### src/rtl/instr_encoder_loader_pkg.sv
`default_nettype none
// ============================================================================
// Package     : instr_encoder_loader_pkg
// Description : Shared opcode encoding, field widths and imem word type for
//               the instruction encoder/loader.
// Revision    : 1.0 - initial release
// ============================================================================
package instr_encoder_loader_pkg;

    localparam int INSTR_W  = 16;
    localparam int OPCODE_W = 4;
    localparam int REG_W    = 4;
    localparam int CTRL_W   = 2;

    typedef enum logic [OPCODE_W-1:0] {
        OP_ADD  = 4'b0000,
        OP_SUB  = 4'b0001,
        OP_AND  = 4'b0010,
        OP_OR   = 4'b0011,
        OP_ADDI = 4'b0100,
        OP_SUBI = 4'b0101,
        OP_ANDI = 4'b0110,
        OP_BR   = 4'b0111
    } opcode_e;

    typedef logic [INSTR_W-1:0] imem_word_t;

    // Word layout: {opcode, rd, rs1, rs2_imm}
    function automatic imem_word_t pack_instr(
        input opcode_e          op,
        input logic [REG_W-1:0] rd,
        input logic [REG_W-1:0] rs1,
        input logic [REG_W-1:0] rs2_imm
    );
        return {op, rd, rs1, rs2_imm};
    endfunction

endpackage
`default_nettype wire

### src/rtl/instr_encoder_loader_opcode_encoder.sv
`default_nettype none
// ============================================================================
// Module      : opcode_encoder
// Description : Combinational map from (ALUControl, ALUSrc, Branch) to a
//               4-bit opcode plus a legality flag.
// Revision    : 1.0 - initial release
// ============================================================================
module opcode_encoder
    import instr_encoder_loader_pkg::*;
(
    input  logic [CTRL_W-1:0] alu_ctrl,
    input  logic              alu_src,
    input  logic              branch,
    output opcode_e           opcode,
    output logic              legal
);

    always_comb begin
        opcode = opcode_e'({1'b0, alu_src | branch, alu_ctrl});
        legal  = 1'b0;
        case ({branch, alu_src})
            2'b00:   legal = 1'b1;
            2'b01:   legal = (alu_ctrl != 2'b11);
            // Branch shares the ctrl=11 slot of the I-type column
            2'b10:   legal = (alu_ctrl == 2'b11);
            default: legal = 1'b0;
        endcase
    end

endmodule
`default_nettype wire

### src/rtl/instr_encoder_loader.sv
`default_nettype none
// ============================================================================
// Module      : instr_encoder_loader
// Description : Encodes a valid/ready stream of control tuples into 16-bit
//               instruction words and writes them sequentially into imem.
// Revision    : 1.0 - initial release
// ============================================================================
module instr_encoder_loader
    import instr_encoder_loader_pkg::*;
#(
    parameter int DEPTH  = 64,
    parameter int ADDR_W = $clog2(DEPTH)
) (
    input  logic               clk,
    input  logic               rst_n,
    input  logic               start,
    input  logic [ADDR_W-1:0]  base_addr,
    input  logic               in_valid,
    output logic               in_ready,
    input  logic [CTRL_W-1:0]  in_alu_ctrl,
    input  logic               in_alu_src,
    input  logic               in_branch,
    input  logic [REG_W-1:0]   in_rd,
    input  logic [REG_W-1:0]   in_rs1,
    input  logic [REG_W-1:0]   in_rs2_imm,
    input  logic               in_last,
    output logic               imem_we,
    output logic [ADDR_W-1:0]  imem_addr,
    output logic [INSTR_W-1:0] imem_wdata,
    output logic               busy,
    output logic               done,
    output logic               err,
    output logic [ADDR_W:0]    count
);

    typedef enum logic [1:0] {
        ST_IDLE  = 2'd0,
        ST_RUN   = 2'd1,
        ST_WRITE = 2'd2,
        ST_DONE  = 2'd3
    } state_e;

    localparam logic [ADDR_W:0]   c_count_full = (ADDR_W+1)'(DEPTH);
    localparam logic [ADDR_W:0]   c_count_one  = (ADDR_W+1)'(1);
    localparam logic [ADDR_W-1:0] c_addr_last  = ADDR_W'(DEPTH-1);
    localparam logic [ADDR_W-1:0] c_addr_one   = ADDR_W'(1);

    state_e            r_state;
    state_e            w_state_nxt;
    logic [ADDR_W-1:0] r_addr;
    logic [ADDR_W:0]   r_count;
    logic              r_err;
    logic              r_last;
    imem_word_t        r_wdata;

    opcode_e           w_opcode;
    logic              w_legal;
    logic              w_full;
    logic              w_accept;
    logic [ADDR_W-1:0] w_addr_nxt;

    opcode_encoder u_opcode_encoder (
        .alu_ctrl (in_alu_ctrl),
        .alu_src  (in_alu_src),
        .branch   (in_branch),
        .opcode   (w_opcode),
        .legal    (w_legal)
    );

    assign w_full     = (r_count == c_count_full);
    assign w_accept   = in_valid && (r_state == ST_RUN);
    assign w_addr_nxt = (r_addr == c_addr_last) ? '0 : (r_addr + c_addr_one);

    // A full session stays open so a further tuple is reported as overflow
    always_comb begin
        w_state_nxt = r_state;
        in_ready    = 1'b0;
        imem_we     = 1'b0;
        busy        = 1'b0;
        done        = 1'b0;
        case (r_state)
            ST_IDLE: begin
                if (start) w_state_nxt = ST_RUN;
            end
            ST_RUN: begin
                in_ready = 1'b1;
                busy     = 1'b1;
                if (in_valid) begin
                    if (w_full)       w_state_nxt = ST_DONE;
                    else if (w_legal) w_state_nxt = ST_WRITE;
                    else if (in_last) w_state_nxt = ST_DONE;
                end
            end
            ST_WRITE: begin
                imem_we     = 1'b1;
                busy        = 1'b1;
                w_state_nxt = r_last ? ST_DONE : ST_RUN;
            end
            ST_DONE: begin
                done        = 1'b1;
                w_state_nxt = ST_IDLE;
            end
            default: w_state_nxt = ST_IDLE;
        endcase
    end

    always_ff @(posedge clk or negedge rst_n) begin
        if (!rst_n) begin
            r_state <= ST_IDLE;
            r_addr  <= '0;
            r_count <= '0;
            r_err   <= 1'b0;
            r_last  <= 1'b0;
            r_wdata <= '0;
        end else begin
            r_state <= w_state_nxt;
            case (r_state)
                ST_IDLE: begin
                    if (start) begin
                        r_addr  <= base_addr;
                        r_count <= '0;
                        r_err   <= 1'b0;
                    end
                end
                ST_RUN: begin
                    if (w_accept) begin
                        r_last <= in_last;
                        if (w_full || !w_legal) begin
                            r_err <= 1'b1;
                        end else begin
                            r_wdata <= pack_instr(w_opcode, in_rd, in_rs1, in_rs2_imm);
                        end
                    end
                end
                ST_WRITE: begin
                    r_addr  <= w_addr_nxt;
                    r_count <= r_count + c_count_one;
                end
                default: ;
            endcase
        end
    end

    assign imem_addr  = r_addr;
    assign imem_wdata = r_wdata;
    assign err        = r_err;
    assign count      = r_count;

endmodule
`default_nettype wire
### config.mk
export PLATFORM = ihp-sg13g2
export DESIGN_NAME = instr_encoder_loader
export DESIGN_NICKNAME = d
export VERILOG_FILES = /design/src/rtl/instr_encoder_loader_pkg.sv /design/src/rtl/instr_encoder_loader_opcode_encoder.sv /design/src/rtl/instr_encoder_loader.sv
export SDC_FILE = /design/constraint.sdc
export NUM_CORES = 1
export LEC_CHECK = 0
export BUFFER_PORTS_ARGS = -buffer_cell sg13g2_buf_2
export CAP_MARGIN = 30
export CORE_MARGIN = 22
export CORE_UTILIZATION = 50
export DETAILED_ROUTE_END_ITERATION = 8
export PLACE_DENSITY = 0.86
export SLEW_MARGIN = 20
export SYNTH_ARGS = -nofsm -noshare
export SYNTH_HDL_FRONTEND = slang
export SYNTH_SLANG_ARGS = --single-unit
### constraint.sdc
create_clock -name clk -period 1.4 [get_ports clk]
set_clock_uncertainty 0.15 [all_clocks]
set_input_delay 0.07 -clock clk [delete_from_list [all_inputs] [get_ports clk]]
set_output_delay 0.07 -clock clk [all_outputs]
set_load 0.05 [all_outputs]
==> key figures, run 1 <==
Timing
  – Max-slew violation count: 0
  – Max transition margin: 92.4%
  – # setup viols final: 0
  – Peak Freq: 0.759 GHz
  – Pins over their fanout limit: 0
  – Hold Fails Final Rpt: 0
  – Setup TNS: 0 ps
  – Worst Setup Slack, final: 82.8 ps
  – Tightest Pin Transition: 190 ps
  – Final period utilization: 94.1%
  – Final min period: 1320 ps
  – RSZ-0062 raised after global routing: no

Global route
  – GR Layer Usage Metal2: 16.5%
  – Total GRT Usage: 6.67%
  – Vias in the first global route: 1464
  – Grt total ovfl: 0
  – Global route hottest layer: Metal2
  – Antenna violations before repair: 0
  – Metal3 usage: 10.9%
  – GR Metal4 Demand/Resource: 0%
  – Largest net degree at the start of global routing: 9
  – First-pass GRT wire length: 10000 µm

Logic synthesis
  – Dominant synthesized flop cell: dfrbpq_1
  – Unique masters post-synth: 28
  – Synth Instances: 145
  – Post-synthesis sequential area ratio: 55.8%
  – Syn Nets: 172
  – Yosys warns: 1
  – Synth Area per Inst: 19.4 µm²
  – Mapped Area: 2810 µm²
  – Seq cells post-synth: 32

Job
  – Maximum Capacitance Violations: 0

Drt
  – DRT Wirelength: 6450 µm
  – WL per Instance: 26.0 µm
  – Via density: 5.35
  – Iteration count of the initial detailed-routing pass: 4
  – DR iter-0 viols: 43
  – Vias post-DR: 1328
  – DRT antenna net count: 0
  – Detailed-route DRC error count: 0

Die
  – Die ar.: 14200 µm²
  – Num rows: 19
  – Tap cells: 0
  – Core area: 5380 µm²
  – Starting Density: 52.3%
  – Die X: 119 µm
  – Die height: 119 µm
  – # IOs: 61

Clocking
  – Number of H-tree levels: 3
  – CTS clk-pin slew, worst paths: 40 ps
  – CTS tree: done
  – CTS Buf Count: 9
  – Worst-Skew Late Latency: 210 ps
  – Root Driver: buf_4
  – Clk sinks: 32
  – Postcts setup bufs: 0
  – Clk buf depth: 2

Pwr
  – Power per cell area: 1070 nW/µm²
  – Leakage power: 126 nW
  – Worst VDD drop: 5070 µV
  – Total Power: 4.19 mW

Worst setup path
  – Critical setup path kind: input pin to register
  – Worst endpoint required time: 1350 ps
  – CP Capture Type: register
  – CP Max Fanout: 8
  – Worst Setup Start Kind: input pin
  – CP arrival: 1260 ps

Layout
  – # diodes: 0
  – Layout cell share with drive strength beyond 1: 30.6%
  – Fin nets: 277
  – Fill cells: 218
  – P&R area growth vs syn: 39.6%
  – Final cell count without fillers: 248

Place
  – Pre-CTS WS: 134 ps
  – # port buffers: 59
  – Placed cells: 215
  – DP Wirelength: 4790 µm
  – GP Congestion: 0.560

Hold path
  – Tightest Hold Check Type: input pin to register

Outcome
  – Outcome: complete, no violations
critical path, cell delays in order:
cell	delay, ps
dlygate4sd3_1	370
buf_2	90
nand2_1	50
mux2_1	210
nor3_2	120
buf_2	160
mux2_1	180
where the power goes:
part / internal [mW] / switching, mW
registers: 1.78 / 0.194
logic: 0.622 / 1.15
clock network: 0.234 / 0.201
layout make-up:
class	count	area, µm²	area share [%]
inverters	9	49.0	1.25
flip-flops and latches	32	1570	40.0
tie cells	1	7.26	0.185
multi-input cells	97	1110	28.4
clock buffers	9	131	3.33
repair buffers	100	1050	26.9
cells in the mapped netlist, types with 2 or more instances:
master / n / area share, %
buf_8: 2 / 1.7
nand3_1: 4 / 1.3
or2_1: 4 / 1.3
a21o_1: 3 / 1.4
inv_1: 9 / 1.7
o21ai_1: 5 / 1.6
nor4_1: 3 / 1.2
a21oi_1: 5 / 1.6
mux2_1: 19 / 12
xnor2_1: 4 / 2.1
a22oi_1: 5 / 1.9
nor3_1: 7 / 2.3
nand2b_1: 3 / 0.97
and2_1: 2 / 0.65
buf_1: 4 / 1.0
nor2_1: 16 / 4.1
nor3_2: 2 / 1.2
dfrbpq_1: 32 / 56
nand2_1: 7 / 1.8
layer usage:
layer / part of all wire [%] / up-vias / wire length (µm)
Metal1: - / 737 / -
Metal2: 52 / 576 / 3360
Metal5: 0 / - / 0
Metal3: 47 / 15 / 3010
Metal4: 1.2 / 0 / 76
final timing paths:
check / from / endpoint / slack (ps) / cells after the start
worst max-delay path: in_alu_ctrl[0] / imem_wdata[5] / 80 / 7
worst min-delay path: base_addr[0] / imem_addr[0] / 9 / 4
worst max register to register: count[0] / imem_wdata[5] / 170 / 5
worst min register to register: r_last / r_state[1] / 140 / 2
max in group asynchronous: rst_n / imem_wdata[0] / 420 / 4
min in group asynchronous: rst_n / r_state[1] / 280 / 2
sequential cells by signal, indices dropped and copies added (netlist names):
name and cells:
count 7, err 1, imem_addr 6, imem_wdata 15, r_last 1, r_state 2
cells in the final DEF (no fill, tap or decap), types with 2 or more instances in the layout:
cell           instances
buf_2                 61
dfrbpq_1              32
dlygate4sd3_1         24
mux2_1                19
nor2_1                16
buf_1                 15
inv_1                  9
buf_4                  9
nand2_1                7
nor3_1                 7
o21ai_1                5
a22oi_1                5
a21oi_1                5
or2_1                  4
xnor2_1                4
nand3_1                4
nand2b_1               3
a21o_1                 3
nor4_1                 3
nor2b_2                2
and2_1                 2
nor3_2                 2
per-stage QoR:
| step | hold WS (ps) | utilization, % | instance area (µm²) |
|---|---|---|---|
| 2_1_floorplan | 15.6 | - | 2810 |
| 3_3_place_gp | 82.7 | 63.1 | 3390 |
| 3_5_place_dp | 89.4 | 63.1 | 3390 |
| 4_1_cts | 1.25 | 72.8 | 3920 |
| 5_1_grt | 7.55 | 72.9 | 3920 |
| 6_report | 9.19 | 72.9 | 3920 |
logic make-up after synthesis:
family / Yosys count / synth area share, %
other: 1 / 0.258
AO/OA/AOI/OAI: 19 / 7.03
AND/OR/NAND/NOR: 55 / 18.1
multiplexers: 19 / 12.3
flip-flops: 32 / 55.8
XOR/XNOR: 4 / 2.07
buffers and inverters: 15 / 4.45
what timing repair did:
item | CTS | global route
hold buffers | 24 | 0
resized for setup | 0 | 2
setup endpoints to repair | 0 | 7
hold endpoints to repair | 25 | 0
No activity file was read; power rests on OpenSTA's default activity.
==> inputs of run 2 (changes only) <==
Settings changed: CORE_MARGIN 22 to 35.
==> run 2 against run 1 <==
Effect of this change: die area grew 48%; global-route usage shrank 1.9 points; sequential power is essentially flat; wire length grew 18%; critical path depth is the same; hold slack lost 0.60 ps; worst setup slack gained 28 ps; sequential share of layout area shrank 0.60 points; clock power is essentially flat; clock-buffer cell count is the same; highest routed layer unchanged.
==> key figures, run 2 (synthesized netlist as in run 1, its figures left out) <==
Timing
  – # setup viols final: 0
  – Final period utilization: 92.1%
  – RSZ-0062 raised after global routing: no
  – Peak Freq: 0.776 GHz
  – Hold Fails Final Rpt: 0
  – Tightest Pin Transition: 231 ps
  – Pins over their fanout limit: 0
  – Final min period: 1290 ps
  – Max-slew violation count: 0
  – Max transition margin: 90.8%

Worst setup path
  – Critical path origin: r_state[0]
  – Most used cell, CP: buf_1
  – CP arrival: 1230 ps
  – Worst Setup Start Kind: register
  – CP Capture Point: imem_addr[4]
  – Crit-path cells: buf_1 > buf_1 > nor2b_2 > buf_8 > and4_1 > or2_1 > a22oi_1
  – Critical setup path kind: register to register
  – Reg2reg start: r_state[0]
  – Worst R2R End: imem_addr[4]
  – Reg2Reg Depth: 7
  – CP Capture Type: register
  – CP Max Fanout: 6
  – Worst path buffer plus inverter count: 3
  – CP delay by family, top: simple AND/OR/NAND/NOR gates
  – Worst endpoint required time: 1340 ps
  – Slowest cell delay on critical path: 180 ps
  – Critical path depth: 7
  – Slowest CP cell: dfrbpq_1
  – R2R Setup Slk: 110 ps

Drt
  – Iteration count of the initial detailed-routing pass: 4
  – Vias post-DR: 1423
  – Wl on Metal2: 3770 µm
  – DRT Wirelength: 7640 µm
  – DRT antenna net count: 0
  – Routed Metal4 length: 153 µm
  – Metal3 Wirelength: 3710 µm
  – Via density: 5.65
  – DR iter-0 viols: 66
  – Detailed-route DRC error count: 0
  – WL per Instance: 30.3 µm

Place
  – Placed cells: 215
  – GP Congestion: 0.570
  – DP Wirelength: 5610 µm
  – # port buffers: 59

Die
  – Tap cells: 0
  – # IOs: 61
  – Starting Density: 52.3%
  – Die X: 145 µm
  – Core area: 5380 µm²
  – Die height: 145 µm
  – Die ar.: 21000 µm²
  – Num rows: 19

Clocking
  – Clk buf depth: 2
  – Root Driver: buf_4
  – CTS tree: done
  – Clk sinks: 32
  – CTS Buf Count: 9
  – Worst-Skew Late Latency: 220 ps
  – CTS clk-pin slew, worst paths: 40 ps
  – Number of H-tree levels: 3

Layout
  – Fin nets: 281
  – # diodes: 0
  – Most common cell after layout, fill and taps aside: buf_2
  – Layout cell share with drive strength beyond 1: 30.6%
  – P&R area growth vs syn: 41.7%
  – Max FFs per register: 15
  – Final cell count without fillers: 252
  – Most frequent cells in the layout: buf_2 (60), dfrbpq_1 (32), dlygate4sd3_1 (24)

Job
  – Maximum Capacitance Violations: 0

Pwr
  – Worst VDD drop: 8170 µV
  – Total Power: 4.27 mW
  – Power per cell area: 1070 nW/µm²
  – Leakage power: 124 nW

Global route
  – Largest net degree at the start of global routing: 9
  – Grt total ovfl: 0
  – First-pass GRT wire length: 11000 µm
  – Vias in the first global route: 1511
  – Total GRT Usage: 4.77%
  – Antenna violations before repair: 0

Hold path
  – Tightest Hold Check Type: input pin to register

Outcome
  – Outcome: complete, no violations
==> run 2: cell count changes in the layout (fill, tap and decap cells not counted) <==
cell / before / now
buf_1: 15 / 18
buf_2: 61 / 60
buf_8: 0 / 2
==> run 2: power breakdown <==
group / total, mW / switching (mW) / internal [mW]
registers: 1.96 / 0.175 / 1.78
clock network: 0.439 / 0.204 / 0.234
logic: 1.88 / 1.22 / 0.656
==> run 2: routing by layer <==
layer	track usage (%)	share of wire (%)
Metal5	0	0
Metal4	0	2.0
Metal3	8.40	49
Metal2	10.9	49
==> run 2: worst min-delay path by stage <==
stage | from | endpoint | depth (start not counted)
after floorplan | rst_n | count[0] | 0
after detailed placement | base_addr[1] | imem_addr[1] | 3
after CTS | in_alu_src | r_state[1] | 3
final | base_addr[3] | imem_addr[3] | 4
after global routing | base_addr[3] | imem_addr[3] | 4
after global placement | base_addr[1] | imem_addr[1] | 3
==> run 2: worst min-delay path: stages <==
cell and delay, ps:
buf_2 50, nand2b_1 60, o21ai_1 50, a21oi_1 70
==> run 2: final cells by class <==
type	count	area [µm²]
flip-flops and latches	32	1570
fillers	214	1400
multi-input cells	97	1110
repair buffers	104	1110
clock buffers	9	131
inverters	9	49.0
tie cells	1	7.26
==> run 2: stage by stage <==
step	setup TNS, ps	utilization, %	area [µm²]	worst slack [ps]	hold slack (ps)
floorplan	-160	-	2810	-16.0	15.6
global placement	0	63.4	3410	118	82.6
detailed placement	0	63.4	3410	74.1	90.1
CTS	0	73.2	3940	1.13	6.89
global route	0	74.1	3980	51.9	13.4
finish	0	74.1	3980	111	8.59
==> run 2: what timing repair did <==
action | in CTS | in global routing
endpoints found under the hold margin | 25 | 0
setup buffers | 0 | 5
setup endpoints to repair | 2 | 6
gates cloned | 0 | 0
pin swaps | 0 | 1
resized for setup | 1 | 0
hold buffers | 24 | 0
==> inputs of run 3 (changes only) <==
Settings changed: CORE_UTILIZATION 50 to 40, HOLD_SLACK_MARGIN set to 0.08, PLACE_DENSITY 0.86 to 0.72.
==> run 3 against run 2 <==
Effect of this change: hold slack gained 140 ps; sequential share of layout area shrank 0.50 points; sequential power is essentially flat; flip-flop and latch count unchanged; utilization fell by 13 points; wire length down 6.0%; via count down 3.6%; largest cell class unchanged.
==> key figures, run 3 (synthesized netlist as in run 1, its figures left out) <==
Outcome
  – Outcome: complete, no violations

Job
  – Maximum Capacitance Violations: 0

Die
  – Num rows: 21
  – Die X: 154 µm
  – Tap cells: 0
  – # IOs: 61
  – Starting Density: 42.4%
  – Die height: 154 µm
  – Core area: 6630 µm²
  – Die ar.: 23700 µm²

Timing
  – Pins over their fanout limit: 0
  – # setup viols final: 0
  – Max transition margin: 89.7%
  – Peak Freq: 0.778 GHz
  – Max-slew violation count: 0
  – Final period utilization: 91.8%
  – Worst Setup Slack, final: 115 ps
  – Hold Fails Final Rpt: 0
  – Tightest Pin Transition: 258 ps
  – Final min period: 1290 ps
  – RSZ-0062 raised after global routing: no

Drt
  – DRT antenna net count: 0
  – Via density: 5.40
  – Vias post-DR: 1372
  – DRT Wirelength: 7180 µm
  – Iteration count of the initial detailed-routing pass: 4
  – DR iter-0 viols: 60
  – WL per Instance: 28.3 µm
  – Detailed-route DRC error count: 0

Global route
  – Metal3 usage: 7.79%
  – Vias in the first global route: 1439
  – First-pass GRT wire length: 10500 µm
  – Antenna violations before repair: 0
  – Total GRT Usage: 4.14%
  – GR Metal4 Demand/Resource: 0%
  – Grt total ovfl: 0
  – Largest net degree at the start of global routing: 9
  – GR Layer Usage Metal2: 8.85%
  – Global route hottest layer: Metal2

Worst setup path
  – CP Max Fanout: 4
  – R2R Setup Slk: 130 ps
  – Worst endpoint required time: 1350 ps
  – Critical setup path kind: input pin to register
  – CP arrival: 1230 ps
  – Worst Setup Start Kind: input pin
  – CP Capture Type: register

Hold path
  – Tightest Hold Check Type: register to register

Pwr
  – Power per cell area: 1050 nW/µm²
  – Leakage power: 192 nW
  – Worst VDD drop: 6340 µV

Clocking
  – CTS clk-pin slew, worst paths: 40 ps
  – Root Driver: buf_4
  – Number of H-tree levels: 3
  – Worst-Skew Late Latency: 220 ps
  – CTS tree: done
  – Clk buf depth: 2
  – CTS Buf Count: 9
  – Clk sinks: 32

Layout
  – Max FFs per register: 15
  – Fin nets: 283
  – # diodes: 0
  – Most common cell after layout, fill and taps aside: buf_2
  – Most frequent cells in the layout: buf_2 (60), dfrbpq_1 (32), dlygate4sd3_1 (29)
  – Layout cell share with drive strength beyond 1: 30.3%
  – P&R area growth vs syn: 43.5%
  – Post-Layout Inst Area: 4030 µm²

Place
  – GP Congestion: 0.552
  – DP Wirelength: 5520 µm
  – # port buffers: 59
  – Post-DP Area: 3410 µm²
  – Pre-CTS WS: 125 ps
run 3: path summary, 6_finish.rpt:
path | cells past startpoint | end | from
setup / recovery | 6 | r_state[1] | in_alu_ctrl[0]
hold / removal | 2 | err | err
setup reg to reg | 6 | imem_wdata[14] | count[0]
hold reg to reg | 2 | err | err
max in group asynchronous | 3 | imem_addr[1] | rst_n
min in group asynchronous | 2 | imem_wdata[14] | rst_n
run 3: final cells by class:
type                       count  area, µm²
inverter                       9       49.0
tie                            1       7.26
fill                         343       2600
sequential                    32       1570
clock buffer                   9        131
multi-input combinational     97       1110
timing repair buffer         106       1160
run 3: repair_timing:
action / 4_1_cts / 5_1_grt
setup buffers: 0 / 2
hold buffers: 29 / 0
hold endpoints to repair: 35 / 0
setup endpoints to repair: 0 / 9
resized for setup: 0 / 1
run 3: metrics by stage:
step / setup TNS (ps) / power [mW] / util (%) / cells / hold WS (ps)
3_5_place_dp: 0 / 3.76 / 51.4 / 214 / 99.8
6_report: 0 / 4.24 / 60.8 / 254 / 147
2_1_floorplan: -160 / 3.20 / - / 145 / 15.6
3_3_place_gp: 0 / 3.74 / 51.4 / 214 / 81.8
5_1_grt: 0 / 4.45 / 60.8 / 254 / 173
4_1_cts: 0 / 4.26 / 60.5 / 252 / 150
run 3: metal layers:
layer | wire (µm) | up-vias
Metal5 | 0 | -
Metal4 | 52 | 0
Metal3 | 3770 | 15
Metal2 | 3360 | 607
Metal1 | - | 750
run 3: critical path: stages:
cell and delay, ps:
dlygate4sd3_1 360, buf_2 80, nand2_1 40, mux2_1 200, dlygate4sd3_1 410, a22oi_1 70
run 3: power by group:
part / switching [mW] / internal (mW)
logic: 1.18 / 0.661
registers: 0.181 / 1.78
clock network: 0.204 / 0.234
total: 1.56 / 2.68
